## config.mk

```make
export PLATFORM = ihp-sg13g2
export DESIGN_NAME = fifo_seq
export DESIGN_NICKNAME = d
export VERILOG_FILES = /design/src/rtl/fifo_seq_pkg.sv /design/src/rtl/fifo_seq_sync2.sv /design/src/rtl/fifo_seq.sv
export SDC_FILE = /design/constraint.sdc
export NUM_CORES = 1
export LEC_CHECK = 0
export ABC_CLOCK_PERIOD_IN_PS = 1400
export CORE_MARGIN = 20
export CORE_UTILIZATION = 60
export DETAILED_ROUTE_END_ITERATION = 10
export DONT_BUFFER_PORTS = 1
export GPL_TIMING_DRIVEN = 0
export PLACE_DENSITY = 0.8
export SYNTH_ARGS = -nofsm -noshare
export SYNTH_HDL_FRONTEND = slang
export SYNTH_SLANG_ARGS = --single-unit
```

## constraint.sdc

```tcl
create_clock -name clk_in -period 1.4 [get_ports clk_in]
set_clock_uncertainty 0.1 [all_clocks]
set_input_delay 0.14 -clock clk_in [delete_from_list [all_inputs] [get_ports clk_in]]
set_output_delay 0.14 -clock clk_in [all_outputs]
set_load 0.02 [all_outputs]
```

## src/rtl/fifo_seq_pkg.sv

```systemverilog
// ---------------------------------------------------------------------------
// fifo_seq_pkg
// Shared types and defaults for the FT245 FIFO sequencer.
//   state_t   : sequencer FSM states
//   grant_t   : which path won the last arbitration
//   DEF_*     : default strobe / recovery timing in clk_in cycles
//   upcase()  : folds ASCII 'a'..'z' to 'A'..'Z' (used when
//               FIFO_SEQ_UPCASE_EN is defined in fifo_seq)
// ---------------------------------------------------------------------------
package fifo_seq_pkg;

    localparam int DATA_W         = 7;
    localparam int DEF_RD_CYCLES  = 3;
    localparam int DEF_WR_CYCLES  = 2;
    localparam int DEF_REC_CYCLES = 4;

    typedef enum logic [2:0] {
        ST_IDLE      = 3'd0,
        ST_RD_STROBE = 3'd1,
        ST_WR_SETUP  = 3'd2,
        ST_WR_STROBE = 3'd3,
        ST_WR_HOLD   = 3'd4,
        ST_RECOVER   = 3'd5
    } state_t;

    typedef enum logic {
        GRANT_RD = 1'b0,
        GRANT_WR = 1'b1
    } grant_t;

    function automatic logic [DATA_W-1:0] upcase(input logic [DATA_W-1:0] b);
        if (b >= 7'h61 && b <= 7'h7A) begin
            return b & ~7'h20;
        end
        return b;
    endfunction

endpackage

```

## src/rtl/fifo_seq_sync2.sv

```systemverilog
// ---------------------------------------------------------------------------
// sync2
// Two-flop synchroniser for one asynchronous input.
//   clk_in : system clock
//   reset  : synchronous active-high reset, loads both flops with RST_VAL
//   d      : asynchronous input
//   q      : synchronised output (2 cycles of latency)
// ---------------------------------------------------------------------------
module sync2 #(
    parameter logic RST_VAL = 1'b0
) (
    input  logic clk_in,
    input  logic reset,
    input  logic d,
    output logic q
);

    logic meta_reg;
    logic q_reg;

    always_ff @(posedge clk_in) begin
        if (reset) begin
            meta_reg <= RST_VAL;
            q_reg    <= RST_VAL;
        end else begin
            meta_reg <= d;
            q_reg    <= meta_reg;
        end
    end

    assign q = q_reg;

endmodule

```

## src/rtl/fifo_seq.sv

```systemverilog
// ---------------------------------------------------------------------------
// fifo_seq
// Clocked sequencer between an FT245-style USB FIFO and the PIA.
// Reads host bytes into the keyboard port (PA/CA1/CA2) and writes display
// bytes from PB (CB2/CB1) to the FIFO, arbitrating fairly between the two.
//
// Ports
//   clk_in, reset               : clock, synchronous active-high reset
//   fifo_rxf_n, fifo_txe_n      : FIFO status (async, active low)
//   fifo_rd_n, fifo_wr_n        : FIFO strobes (active low, registered)
//   fifo_data_i / _o / _oe      : FIFO data bus in, drive value, drive enable
//   kbd_data, kbd_strobe        : keyboard byte and one-cycle "new byte" pulse
//   kbd_ack                     : keyboard consumed byte (async, rising edge)
//   dsp_data, dsp_valid         : display byte and its valid level (async)
//   dsp_ack                     : one-cycle "byte sent" pulse
//
// Build option: define FIFO_SEQ_UPCASE_EN to fold lower-case ASCII read from
// the FIFO to upper case before it reaches kbd_data. Timing is unchanged.
// ---------------------------------------------------------------------------
module fifo_seq
    import fifo_seq_pkg::*;
#(
    parameter int RD_CYCLES  = DEF_RD_CYCLES,
    parameter int WR_CYCLES  = DEF_WR_CYCLES,
    parameter int REC_CYCLES = DEF_REC_CYCLES
) (
    input  logic              clk_in,
    input  logic              reset,
    input  logic              fifo_rxf_n,
    input  logic              fifo_txe_n,
    output logic              fifo_rd_n,
    output logic              fifo_wr_n,
    input  logic [DATA_W-1:0] fifo_data_i,
    output logic [DATA_W-1:0] fifo_data_o,
    output logic              fifo_data_oe,
    output logic [DATA_W-1:0] kbd_data,
    output logic              kbd_strobe,
    input  logic              kbd_ack,
    input  logic [DATA_W-1:0] dsp_data,
    input  logic              dsp_valid,
    output logic              dsp_ack
);

    localparam int MAX_RW  = (RD_CYCLES > WR_CYCLES) ? RD_CYCLES : WR_CYCLES;
    localparam int MAX_CYC = (MAX_RW > REC_CYCLES) ? MAX_RW : REC_CYCLES;
    localparam int CNT_W   = $clog2(MAX_CYC + 1);

    // Counters load "cycles - 1" and the state ends when they reach zero.
    localparam logic [CNT_W-1:0] RD_LOAD  = CNT_W'(RD_CYCLES - 1);
    localparam logic [CNT_W-1:0] WR_LOAD  = CNT_W'(WR_CYCLES - 1);
    localparam logic [CNT_W-1:0] REC_LOAD = CNT_W'(REC_CYCLES - 1);

    // Synchroniser lanes: 0 rxf_n, 1 txe_n, 2 kbd_ack, 3 dsp_valid.
    localparam logic [3:0] SYNC_RST = 4'b0011;

    logic [3:0] sync_in;
    logic [3:0] sync_out;
    logic       rxf_s;
    logic       txe_s;
    logic       kbd_ack_s;
    logic       dsp_valid_s;

    assign sync_in = {dsp_valid, kbd_ack, fifo_txe_n, fifo_rxf_n};

    generate
        for (genvar gi = 0; gi < 4; gi++) begin : g_sync
            sync2 #(
                .RST_VAL (SYNC_RST[gi])
            ) u_sync (
                .clk_in (clk_in),
                .reset  (reset),
                .d      (sync_in[gi]),
                .q      (sync_out[gi])
            );
        end
    endgenerate

    assign rxf_s       = sync_out[0];
    assign txe_s       = sync_out[1];
    assign kbd_ack_s   = sync_out[2];
    assign dsp_valid_s = sync_out[3];

    state_t             state_reg;
    logic [CNT_W-1:0]   cnt_reg;
    grant_t             last_grant_reg;
    logic               kbd_full_reg;
    logic               dsp_busy_reg;
    logic               kbd_ack_prev_reg;
    logic               rd_n_reg;
    logic               wr_n_reg;
    logic               oe_reg;
    logic [DATA_W-1:0]  data_o_reg;
    logic [DATA_W-1:0]  kbd_data_reg;
    logic               kbd_strobe_reg;
    logic               dsp_ack_reg;

    logic               rd_ok;
    logic               wr_ok;
    logic [DATA_W-1:0]  kbd_byte;

    assign rd_ok = !rxf_s && !kbd_full_reg;
    assign wr_ok = !txe_s && dsp_valid_s && !dsp_busy_reg;

`ifdef FIFO_SEQ_UPCASE_EN
    assign kbd_byte = upcase(fifo_data_i);
`else
    assign kbd_byte = fifo_data_i;
`endif

    always_ff @(posedge clk_in) begin
        if (reset) begin
            state_reg        <= ST_IDLE;
            cnt_reg          <= '0;
            last_grant_reg   <= GRANT_WR;
            kbd_full_reg     <= 1'b0;
            dsp_busy_reg     <= 1'b0;
            kbd_ack_prev_reg <= 1'b0;
            rd_n_reg         <= 1'b1;
            wr_n_reg         <= 1'b1;
            oe_reg           <= 1'b0;
            data_o_reg       <= '0;
            kbd_data_reg     <= '0;
            kbd_strobe_reg   <= 1'b0;
            dsp_ack_reg      <= 1'b0;
        end else begin
            kbd_strobe_reg   <= 1'b0;
            dsp_ack_reg      <= 1'b0;
            kbd_ack_prev_reg <= kbd_ack_s;

            // Flag clears come first so that a set later in the FSM wins.
            if (kbd_full_reg && kbd_ack_s && !kbd_ack_prev_reg) begin
                kbd_full_reg <= 1'b0;
            end
            if (!dsp_valid_s) begin
                dsp_busy_reg <= 1'b0;
            end

            case (state_reg)
                ST_IDLE: begin
                    // On a tie the path that did not win last time goes first.
                    if (rd_ok && (!wr_ok || last_grant_reg == GRANT_WR)) begin
                        state_reg      <= ST_RD_STROBE;
                        rd_n_reg       <= 1'b0;
                        cnt_reg        <= RD_LOAD;
                        last_grant_reg <= GRANT_RD;
                    end else if (wr_ok) begin
                        state_reg      <= ST_WR_SETUP;
                        data_o_reg     <= dsp_data;
                        oe_reg         <= 1'b1;
                        cnt_reg        <= '0;
                        last_grant_reg <= GRANT_WR;
                    end
                end
                ST_RD_STROBE: begin
                    if (cnt_reg == '0) begin
                        // Last low cycle: the FIFO data is valid now.
                        rd_n_reg       <= 1'b1;
                        kbd_data_reg   <= kbd_byte;
                        kbd_strobe_reg <= 1'b1;
                        kbd_full_reg   <= 1'b1;
                        cnt_reg        <= REC_LOAD;
                        state_reg      <= ST_RECOVER;
                    end else begin
                        cnt_reg <= cnt_reg - CNT_W'(1);
                    end
                end
                ST_WR_SETUP: begin
                    wr_n_reg  <= 1'b0;
                    cnt_reg   <= WR_LOAD;
                    state_reg <= ST_WR_STROBE;
                end
                ST_WR_STROBE: begin
                    if (cnt_reg == '0) begin
                        wr_n_reg     <= 1'b1;
                        dsp_ack_reg  <= 1'b1;
                        dsp_busy_reg <= 1'b1;
                        cnt_reg      <= '0;
                        state_reg    <= ST_WR_HOLD;
                    end else begin
                        cnt_reg <= cnt_reg - CNT_W'(1);
                    end
                end
                ST_WR_HOLD: begin
                    oe_reg    <= 1'b0;
                    cnt_reg   <= REC_LOAD;
                    state_reg <= ST_RECOVER;
                end
                ST_RECOVER: begin
                    if (cnt_reg == '0) begin
                        state_reg <= ST_IDLE;
                    end else begin
                        cnt_reg <= cnt_reg - CNT_W'(1);
                    end
                end
                default: begin
                    state_reg <= ST_IDLE;
                end
            endcase
        end
    end

    assign fifo_rd_n    = rd_n_reg;
    assign fifo_wr_n    = wr_n_reg;
    assign fifo_data_oe = oe_reg;
    assign fifo_data_o  = data_o_reg;
    assign kbd_data     = kbd_data_reg;
    assign kbd_strobe   = kbd_strobe_reg;
    assign dsp_ack      = dsp_ack_reg;

endmodule

```

==> impl_metrics.sql, run 1 <==
INSERT INTO impl_metrics (metric_group, metric, value, unit) VALUES
('run_status', 'outcome', 'completed', ''),
('die', 'core.rowCount', '18', ''),
('cells_and_area', 'final_nets', '250', ''),
('min_path', 'hold_path_depth', '2', ''),
('routing', 'first_iter_violations', '85', ''),
('clock_network', 'tritoncts', 'done', ''),
('run', 'cap_viol_max_count', '0', ''),
('sta', 'unrepaired_setup_endpoints_after_global_routing', 'false', ''),
('cells_and_area', 'layout.core_utilization', '77.48', '%'),
('place', 'placed_cells_incl_taps', '204', ''),
('routing', 'detail_route.vias_per_cell', '5.411', ''),
('pwr', 'intPower', '2077', 'uW'),
('sta', 'finalHoldViolations', '0', ''),
('setup_path', 'cp-start-kind', 'flop', ''),
('grt', 'gr-usage-all-layers', '6.318', '%'),
('routing', 'route.detailed.wl_per_inst', '23.22', 'um'),
('place', 'buffer_ports.inserted', '0', ''),
('clock_network', 'clkLatencyLatePin', '0.22', 'ns'),
('sta', 'max_fanout_violation_count', '0', ''),
('logic_synthesis', 'synth_warnings', '1', ''),
('die', 'ios', '39', ''),
('setup_path', 'critPathArrivalTime', '1.30', 'ns'),
('setup_path', 'r2r_cells', '6', ''),
('cells_and_area', 'drive_gt1_share', '8.658', '%'),
('place', 'half_perimeter_wire_length_of_the_detailed_placement_result', '3972', 'um'),
('logic_synthesis', 'synthesis.instances', '160', ''),
('die', 'start_util', '63.19', '%'),
('place', 'gp_routability_congestion', '0.4911', ''),
('routing', 'drc', '0', ''),
('pwr', 'max_rail_drop_vdd', '6441', 'uV'),
('pwr', 'p_clk_share', '17.6', '%'),
('grt', 'grt_first_pass_wirelength', '8445', 'um'),
('pwr', 'power.share.combinational', '20.0', '%'),
('pwr', 'total_switching_power', '627.5', 'uW'),
('logic_synthesis', 'synth_simple_gate_area_share', '20.34', '%'),
('cells_and_area', 'final_cell_mix', 'sg13g2_dfrbpq_1, sg13g2_tiehi, sg13g2_a21oi_1', ''),
('pwr', 'switching_share', '23.20', '%'),
('clock_network', 'clock_transition_at_the_register_clock_pins_on_the_worst_setup_and_hold_paths_after_cts', '0.04', 'ns'),
('logic_synthesis', 'area_fraction_in_compound_gates_after_synthesis', '9.927', '%'),
('setup_path', 'timing.critical_path.fanout_max', '8', ''),
('setup_path', 'critPathRequiredTime', '1.38', 'ns'),
('pwr', 'seqPwrFrac', '62.4', '%'),
('logic_synthesis', 'synth_seq_area_share', '59.75', '%'),
('routing', 'dr_total_vias', '1250', ''),
('logic_synthesis', 'dominant_combinational_cell_family_by_area_after_synthesis', 'simple AND/OR/NAND/NOR gates', ''),
('sta', 'final_cycle_share', '94.28', '%'),
('min_path', 'hp-start', 'dsp_data[4]', ''),
('logic_synthesis', 'synth.cell_area', '3034', 'sq um'),
('cells_and_area', 'post_route_insts_no_fill', '231', ''),
('logic_synthesis', 'netlist-cell-type-count', '28', ''),
('routing', 'first_pass_iters', '4', ''),
('grt', 'grt_start_max_net_pins', '9', ''),
('routing', 'drt_wl_total', '5363', 'um'),
('die', 'die-height', '111.1', 'um'),
('clock_network', 'cts_num_sinks', '37', ''),
('clock_network', 'htreeDepth', '3', ''),
('die', 'well_tap_count', '0', ''),
('cells_and_area', 'insertedDiodeCount', '0', ''),
('logic_synthesis', 'post_synth.cell_area_avg', '18.96', 'sq um'),
('grt', 'overflow', '0', ''),
('clock_network', 'cts-root-to-sink-buffers', '2', ''),
('die', 'design.die.area', '12340', 'sq um'),
('min_path', 'min_path_type', 'in2reg', ''),
('setup_path', 'setup.reg_to_reg.worst_slack', '0.08', 'ns'),
('setup_path', 'regToRegEndpoint', 'state_reg[0]', ''),
('setup_path', 'crit-reg2reg-launch', 'state_reg[1]', ''),
('sta', 'worst_slew_margin_rel', '89.73', '%'),
('logic_synthesis', 'synthXorXnorAreaFrac', '0.4785', '%'),
('routing', 'drtAntennaViolNets', '0', ''),
('die', 'fp.coreArea', '4801', 'sq um'),
('min_path', 'whs_endpoint', 'fifo_data_o[4]', '');
-- how the worst max path moves through the flow --
stage	end	start	cells after the start	slack [ns]
after floorplan	fifo_data_o[0]	state_reg[2]	6	0.33
after global placement	kbd_data[4]	cnt_reg[0]	6	0.21
after detailed placement	kbd_data[5]	cnt_reg[0]	7	0.02
after CTS	kbd_data[5]	cnt_reg[0]	7	0.002
after global routing	fifo_data_o[2]	state_reg[0]	7	0.009
final	state_reg[0]	state_reg[1]	6	0.08
-- kinds of logic (layout without fill, tap and decap cells) --
kind of cell | after synthesis | count (layout)
DFF | 37 | 37
xor gates and xnor gates | 1 | 1
buffers and inverters | 13 | 48
AOI/OAI and AO/OA | 31 | 31
and+or+nand+nor | 69 | 69
muxes | 8 | 8
other | 1 | 37
-- final cells by class --
| cell class | instances | area, sq um |
|---|---|---|
| multi-input combinational | 109 | 1078 |
| inverter | 4 | 21.77 |
| clock inverter | 3 | 16.33 |
| tie | 37 | 268.5 |
| buffer | 9 | 114.3 |
| timing repair buffer | 23 | 277.6 |
| sequential | 37 | 1813 |
| clock buffer | 9 | 130.6 |
| fill | 193 | 1081 |
-- through the flow --
| stage | hold slack (ns) | total power, uW | setup WS [ns] | area [sq um] |
|---|---|---|---|---|
| after floorplan | 0.1301 | 2071 | 0.3281 | 3295 |
| after global placement | 0.1321 | 2152 | 0.2097 | 3295 |
| after detailed placement | 0.1329 | 2192 | 0.01990 | 3353 |
| after CTS | 0.01528 | 2680 | 0.002303 | 3696 |
| after global routing | 0.004287 | 2823 | 0.008873 | 3720 |
| final | 0.02204 | 2704 | 0.08006 | 3720 |
-- worst max-delay path, stage by stage, from the launching register on --
cell and delay (ns):
sg13g2_dfrbpq_1 0.19, sg13g2_buf_2 0.09, sg13g2_buf_1 0.14, sg13g2_nor2_1 0.25, sg13g2_nand2_1 0.18, sg13g2_o21ai_1 0.13
sg13g2_a221oi_1 0.10
-- routing by layer --
metal | track usage [%] | wire length [um]
Metal3 | 8.002 | 1847
Metal5 | 0 | 0
Metal2 | 18.75 | 3392
Metal4 | 0 | 123
-- synth_stat cells (3+ instances only) --
cell type | number | share of area (%)
sg13g2_nor3_2 | 3 | 1.6
sg13g2_nor2b_1 | 14 | 4.2
sg13g2_dfrbpq_1 | 37 | 60
sg13g2_mux2_1 | 8 | 4.8
sg13g2_nand2_1 | 18 | 4.3
sg13g2_buf_1 | 4 | 0.96
sg13g2_inv_1 | 4 | 0.72
sg13g2_nand3_1 | 3 | 0.90
sg13g2_nor2_1 | 11 | 2.6
sg13g2_a21oi_1 | 19 | 5.7
sg13g2_or2_1 | 8 | 2.4
sg13g2_o21ai_1 | 7 | 2.1
-- power groups by stage --
stage | clock (uW) | sequential [uW] | combinational (uW)
5_1_grt | 526 | 1700 | 601
3_5_place_dp | 0 | 1710 | 485
6_report | 477 | 1690 | 540
2_1_floorplan | 0 | 1680 | 387
4_1_cts | 481 | 1690 | 507
3_3_place_gp | 0 | 1700 | 448
-- what timing repair did --
item / 4_1_cts / 5_1_grt
resized for setup: 0 / 1
endpoints found under the setup margin: 0 / 15
setup buffers: 0 / 3
hold buffers: 12 / 0
hold endpoints to repair: 12 / 0
No activity file was read; power rests on OpenSTA's default activity.
==> run 2: changes to the inputs <==
Settings changed: ABC_CLOCK_PERIOD_IN_PS 1400 to 1450, MAX_ROUTING_LAYER set to Metal4.
Clock period 1.4 ns to 1.45 ns, I/O delays scaled along.
==> run 2 against run 1 <==
  * First-iteration DRC count up 21%
  * Power decreased by 3.7%
  * Hold slack better by 0.0057 ns
  * Maximum frequency fell by 0.38%
  * Die area is the same
  * Non-clock buffer count unchanged
  * Flip-flop and latch count is the same
  * Critical endpoint is now kbd_data[5]
  * Highest routed layer unchanged
==> impl_metrics.sql, run 2 (synthesis gave the netlist of run 1 again) <==
INSERT INTO impl_metrics (metric_group, metric, value, unit) VALUES
('clock_network', 'tritoncts.num_buffers', '9', ''),
('clock_network', 'cts_num_sinks', '37', ''),
('die', 'width_of_the_die', '111.1', 'um'),
('cells_and_area', 'final_cell_mix', 'sg13g2_dfrbpq_1, sg13g2_tiehi, sg13g2_a21oi_1', ''),
('place', 'placed_cells_incl_taps', '204', ''),
('setup_path', 'cp-start-kind', 'flop', ''),
('grt', 'grt_start_max_net_pins', '9', ''),
('routing', 'drtAntennaViolNets', '0', ''),
('clock_network', 'tritoncts', 'done', ''),
('die', 'core.rowCount', '18', ''),
('clock_network', 'cts_root_buffer', 'sg13g2_buf_4', ''),
('die', 'design.die.area', '12340', 'sq um'),
('setup_path', 'critical_path_max_stage_delay', '0.19', 'ns'),
('setup_path', 'timing.critical_path.fanout_max', '8', ''),
('die', 'start_util', '63.19', '%'),
('routing', 'route.detailed.wl_per_inst', '23.21', 'um'),
('setup_path', 'worst_setup_path_end_kind', 'flop', ''),
('routing', 'first_pass_iters', '4', ''),
('sta', 'finalSetupViolCount', '0', ''),
('clock_network', 'clock_transition_at_the_register_clock_pins_on_the_worst_setup_and_hold_paths_after_cts', '0.04', 'ns'),
('setup_path', 'worst-setup-path-type', 'reg2reg', ''),
('die', 'fp.coreArea', '4801', 'sq um'),
('sta', 'max_fanout_violation_count', '0', ''),
('die', 'well_tap_count', '0', ''),
('routing', 'detail_route.vias_per_cell', '5.437', ''),
('die', 'ios', '39', ''),
('grt', 'gr-usage-all-layers', '8.823', '%'),
('clock_network', 'clkLatencyLatePin', '0.22', 'ns'),
('run', 'cap_viol_max_count', '0', ''),
('place', 'buffer_ports.inserted', '0', ''),
('clock_network', 'htreeDepth', '3', ''),
('cells_and_area', 'insertedDiodeCount', '0', ''),
('die', 'die-height', '111.1', 'um'),
('sta', 'post-route-worst-setup-slack', '0.1250', 'ns'),
('sta', 'worst_slew_margin_rel', '89.52', '%'),
('setup_path', 'worstPathCellList', 'buf_8 -> buf_1 -> inv_1 -> nand3_1 -> or2_1 -> buf_4 -> buf_1 -> nand2_1 -> a21oi_1', ''),
('sta', 'final_period_minus_worst_setup_slack', '1.325', 'ns'),
('cells_and_area', 'final_nets', '250', ''),
('routing', 'drt_wl_total', '5362', 'um'),
('setup_path', 'critPathTopFamily', 'buffers and inverters', ''),
('sta', 'unrepaired_setup_endpoints_after_global_routing', 'false', ''),
('grt', 'grt_first_pass_wirelength', '8467', 'um'),
('place', 'half_perimeter_wire_length_of_the_detailed_placement_result', '3972', 'um'),
('place', 'gp_routability_congestion', '0.6047', ''),
('sta', 'fmax', '0.7547', 'GHz'),
('sta', 'final_cycle_share', '91.38', '%'),
('grt', 'overflow', '0', ''),
('clock_network', 'cts-root-to-sink-buffers', '2', ''),
('setup_path', 'critPathRequiredTime', '1.44', 'ns'),
('setup_path', 'critPathArrivalTime', '1.31', 'ns'),
('run_status', 'outcome', 'completed', ''),
('setup_path', 'crit_path_top_delay_cell', 'sg13g2_dfrbpq_1', ''),
('pwr', 'power.static_leakage', '0.09134', 'uW'),
('cells_and_area', 'layout.core_utilization', '77.44', '%'),
('pwr', 'power.density_cell_area', '700.9', 'nW/um^2'),
('sta', 'tns', '0', 'ns'),
('min_path', 'min_path_type', 'in2reg', ''),
('setup_path', 'timing.critical_path.mode_cell', 'sg13g2_buf_1', ''),
('sta', 'tightestPinTransition', '0.2629', 'ns'),
('routing', 'dr_total_vias', '1256', ''),
('place', 'place_worst_setup_slack', '0.06990', 'ns'),
('routing', 'first_iter_violations', '103', ''),
('routing', 'drc', '0', ''),
('sta', 'final.hold.worst_slack', '0.02777', 'ns'),
('pwr', 'max_rail_drop_vdd', '6218', 'uV'),
('grt', 'via_count_of_the_first_global_routing_pass', '1299', ''),
('cells_and_area', 'layout-area-overhead-vs-synth', '22.55', '%'),
('setup_path', 'cp_buf_inv_count', '5', ''),
('sta', 'final_max_slew_viol_count', '0', ''),
('cells_and_area', 'post_route_insts_no_fill', '231', ''),
('sta', 'finalHoldViolations', '0', ''),
('grt', 'antenna_found_initial', '0', ''),
('cells_and_area', 'drive_gt1_share', '8.225', '%'),
('clock_network', 'ctsResizeCount', '0', '');
[run 2: cell types whose count changed in the layout (fill, tap and decap cells not counted)]
| cell | change |
|---|---|
| sg13g2_buf_2 | -1 |
| sg13g2_buf_1 | +1 |
[run 2: final cells by class]
class                           count  area (sq um)
Multi-Input combinational cell    109          1078
Inverter                            4         21.77
Sequential cell                    37          1813
Buffer                              9         114.3
Fill cell                         193          1083
Timing Repair Buffer               23         275.8
Tie cell                           37         268.5
Clock inverter                      3         16.33
Clock buffer                        9         130.6
[run 2: worst reg2reg max path: stages, from the launching register on]
cell and delay, ns:
sg13g2_dfrbpq_1 0.19, sg13g2_buf_8 0.07, sg13g2_buf_1 0.15, sg13g2_inv_1 0.10, sg13g2_nand3_1 0.06, sg13g2_or2_1 0.08
sg13g2_buf_4 0.09, sg13g2_buf_1 0.16, sg13g2_nand2_1 0.10, sg13g2_a21oi_1 0.08
[run 2: path summary, 6_finish.rpt]
path,start,to,slack [ns],cells after the start
min,dsp_data[4],fifo_data_o[4],0.03,2
min reg2reg,g_sync[3].u_sync.meta_reg,g_sync[3].u_sync.q,0.16,1
max,state_reg[2],kbd_data[5],0.13,9
max reg2reg,state_reg[2],kbd_data[5],0.13,9
[run 2: stage by stage]
step,total power [uW],cell area (sq um)
floorplan,1999,3295
global placement,2077,3295
detailed placement,2117,3353
CTS,2587,3696
global route,2723,3718
finish,2606,3718
[run 2: what timing repair did]
| item | 4_1_cts | 5_1_grt |
|---|---|---|
| hold buffers | 12 | 0 |
| endpoints found under the hold margin | 12 | 0 |
| setup endpoints to repair | 0 | 9 |
| setup buffers | 0 | 3 |
[run 2: metal layers]
metal | share of wire (%) | GRT usage [%] | wire length, um | up-vias
Metal3 | 35 | 8.002 | 1854 | 36
Metal1 | - | - | - | 671
Metal5 | 0 | - | 0 | -
Metal4 | 2.3 | 0 | 125 | 0
Metal2 | 63 | 18.75 | 3381 | 549
[run 2: power by group]
group | total (uW) | switching, uW | internal (uW)
combinational | 520 | 286 | 234
sequential | 1630 | 92.6 | 1540
clock | 457 | 223 | 233
total | 2610 | 602 | 2000
==> run 3: changes to the inputs <==
Settings changed: CORE_UTILIZATION 60 to 50, PLACE_DENSITY 0.8 to 0.68.
==> run 3 against run 2 <==
  * Sequential power is essentially flat
  * Count of clock-buffer cells in the layout is the same
  * Register-to-register slack lost 0.03 ns
  * Largest cell class unchanged
  * Largest power group unchanged
  * Highest routed layer unchanged
==> impl_metrics.sql, run 3 (synthesis gave the netlist of run 1 again) <==
INSERT INTO impl_metrics (metric_group, metric, value, unit) VALUES
('die', 'fp.coreArea', '5550', 'sq um'),
('pwr', 'power.static_leakage', '0.1291', 'uW'),
('die', 'well_tap_count', '0', ''),
('cells_and_area', 'drive_gt1_share', '8.658', '%'),
('sta', 'max_fanout_violation_count', '0', ''),
('sta', 'finalHoldViolations', '0', ''),
('routing', 'first_pass_iters', '4', ''),
('clock_network', 'cts-root-to-sink-buffers', '2', ''),
('routing', 'drtAntennaViolNets', '0', ''),
('clock_network', 'tritoncts.num_buffers', '9', ''),
('die', 'ios', '39', ''),
('pwr', 'max_rail_drop_vdd', '6390', 'uV'),
('cells_and_area', 'final_cell_mix', 'sg13g2_dfrbpq_1, sg13g2_tiehi, sg13g2_a21oi_1', ''),
('setup_path', 'setup.reg_to_reg.worst_slack', '0.1', 'ns'),
('routing', 'first_iter_violations', '46', ''),
('grt', 'antenna_found_initial', '0', ''),
('routing', 'drt_wl_total', '4801', 'um'),
('sta', 'finalSetupViolCount', '0', ''),
('routing', 'dr_total_vias', '1180', ''),
('die', 'core.rowCount', '19', ''),
('min_path', 'whs_endpoint', 'fifo_data_o[6]', ''),
('sta', 'tns', '0', 'ns'),
('grt', 'grt_first_pass_wirelength', '7452', 'um'),
('sta', 'final_cycle_share', '93.14', '%'),
('grt', 'overflow', '0', ''),
('routing', 'drc', '0', ''),
('place', 'half_perimeter_wire_length_of_the_detailed_placement_result', '3720', 'um'),
('grt', 'grt_start_max_net_pins', '9', ''),
('min_path', 'hp-start', 'dsp_data[6]', ''),
('sta', 'final_max_slew_viol_count', '0', ''),
('grt', 'via_count_of_the_first_global_routing_pass', '1218', ''),
('setup_path', 'timing.critical_path.fanout_max', '8', ''),
('setup_path', 'worst_setup_path_end_kind', 'flop', ''),
('sta', 'final_period_minus_worst_setup_slack', '1.350', 'ns'),
('die', 'die-height', '117.9', 'um'),
('routing', 'detail_route.wirelength.metal2', '2938', 'um'),
('die', 'design.die.area', '13900', 'sq um'),
('setup_path', 'cp-start-kind', 'flop', ''),
('pwr', 'power.density_cell_area', '686.7', 'nW/um^2'),
('place', 'buffer_ports.inserted', '0', ''),
('routing', 'detail_route.vias_per_cell', '5.108', ''),
('clock_network', 'tritoncts', 'done', ''),
('clock_network', 'clkLatencyLatePin', '0.22', 'ns'),
('run_status', 'outcome', 'completed', ''),
('place', 'gp_routability_congestion', '0.6183', ''),
('clock_network', 'cts_num_sinks', '37', ''),
('routing', 'route.detailed.wl_per_inst', '20.78', 'um'),
('sta', 'tightestPinTransition', '0.2317', 'ns'),
('sta', 'fmax', '0.7405', 'GHz'),
('sta', 'final.hold.worst_slack', '0.01832', 'ns'),
('setup_path', 'r2r_cells', '7', ''),
('sta', 'unrepaired_setup_endpoints_after_global_routing', 'false', ''),
('min_path', 'hold_path_depth', '2', ''),
('setup_path', 'critPathRequiredTime', '1.45', 'ns'),
('cells_and_area', 'final_nets', '250', ''),
('setup_path', 'regToRegEndpoint', 'fifo_data_o[3]', ''),
('place', 'placed_cells_incl_taps', '204', ''),
('setup_path', 'crit_path_top_delay_cell', 'sg13g2_nor3_2', ''),
('setup_path', 'critical_path_max_stage_delay', '0.21', 'ns'),
('min_path', 'min_path_type', 'in2reg', ''),
('clock_network', 'htreeDepth', '3', ''),
('run', 'cap_viol_max_count', '0', ''),
('clock_network', 'cts_root_buffer', 'sg13g2_buf_4', ''),
('die', 'width_of_the_die', '117.9', 'um'),
('die', 'start_util', '54.66', '%'),
('cells_and_area', 'post_route_insts_no_fill', '231', ''),
('routing', 'wl_metal3', '1788', 'um'),
('routing', 'metal4_length', '74', 'um'),
('cells_and_area', 'insertedDiodeCount', '0', ''),
('setup_path', 'worst-setup-path-type', 'reg2reg', ''),
('clock_network', 'post_cts_setup_bufs', '0', ''),
('setup_path', 'worstPathCellList', 'buf_8 -> buf_1 -> nor3_2 -> nand4_1 -> buf_4 -> mux2_1 -> nor2b_1', ''),
('cells_and_area', 'layout-area-overhead-vs-synth', '23.50', '%'),
('setup_path', 'crit-reg2reg-launch', 'state_reg[0]', ''),
('setup_path', 'critPathArrivalTime', '1.35', 'ns'),
('grt', 'gr-usage-all-layers', '7.012', '%'),
('sta', 'worst_slew_margin_rel', '90.76', '%'),
('clock_network', 'clock_transition_at_the_register_clock_pins_on_the_worst_setup_and_hold_paths_after_cts', '0.04', 'ns');
==> run 3: per-stage QoR <==
step	total power [uW]	utilization, %	setup slack (ns)	instance area, sq um
6_report	2573	67.51	0.09954	3747
5_1_grt	2685	67.51	0.02037	3747
4_1_cts	2584	66.59	0.09792	3696
3_5_place_dp	2112	60.41	0.1109	3353
3_3_place_gp	2082	59.37	0.2466	3295
2_1_floorplan	1999	-	0.3781	3295
==> run 3: power by group <==
group,switching (uW),internal (uW),total (uW)
combinational,271,226,497
sequential,90.3,1540,1630
clock,215,233,448
==> run 3: what timing repair did <==
| action | in CTS | in global routing |
|---|---|---|
| endpoints found under the setup margin | 0 | 5 |
| hold endpoints to repair | 12 | 3 |
| gates resized for setup | 0 | 1 |
| hold buffers | 12 | 3 |
==> run 3: worst max path at each step <==
stage	start	end	slack, ns	cells after the start
final	state_reg[0]	fifo_data_o[3]	0.1	7
after global placement	cnt_reg[0]	kbd_data[3]	0.25	6
after floorplan	state_reg[2]	fifo_data_o[0]	0.38	6
after global routing	state_reg[2]	kbd_data[6]	0.02	9
after detailed placement	cnt_reg[0]	kbd_data[4]	0.11	7
after CTS	cnt_reg[0]	kbd_data[3]	0.1	7
==> run 3: cell type report <==
| cell class | instances | area, sq um |
|---|---|---|
| inverter | 4 | 21.77 |
| clock inverter | 3 | 16.33 |
| tie | 37 | 268.5 |
| timing repair buffer | 23 | 304.8 |
| multi-input combinational | 109 | 1078 |
| clock buffer | 9 | 130.6 |
| fill | 284 | 1804 |
| sequential | 37 | 1813 |
| buffer | 9 | 114.3 |
==> run 3: critical path, delay by kind of cell (launching register included) <==
| kind | cells | cell delay [ns] |
|---|---|---|
| muxes | 1 | 0.14 |
| buffers and inverters | 3 | 0.35 |
| DFF | 1 | 0.18 |
| and+or+nand+nor | 3 | 0.46 |
==> run 3: per-layer routing <==
layer	vias up	part of all wire, %	GRT usage (%)
Metal1	672	-	-
Metal5	-	0	-
Metal2	496	61	14.37
Metal4	0	1.5	0
Metal3	12	37	6.752
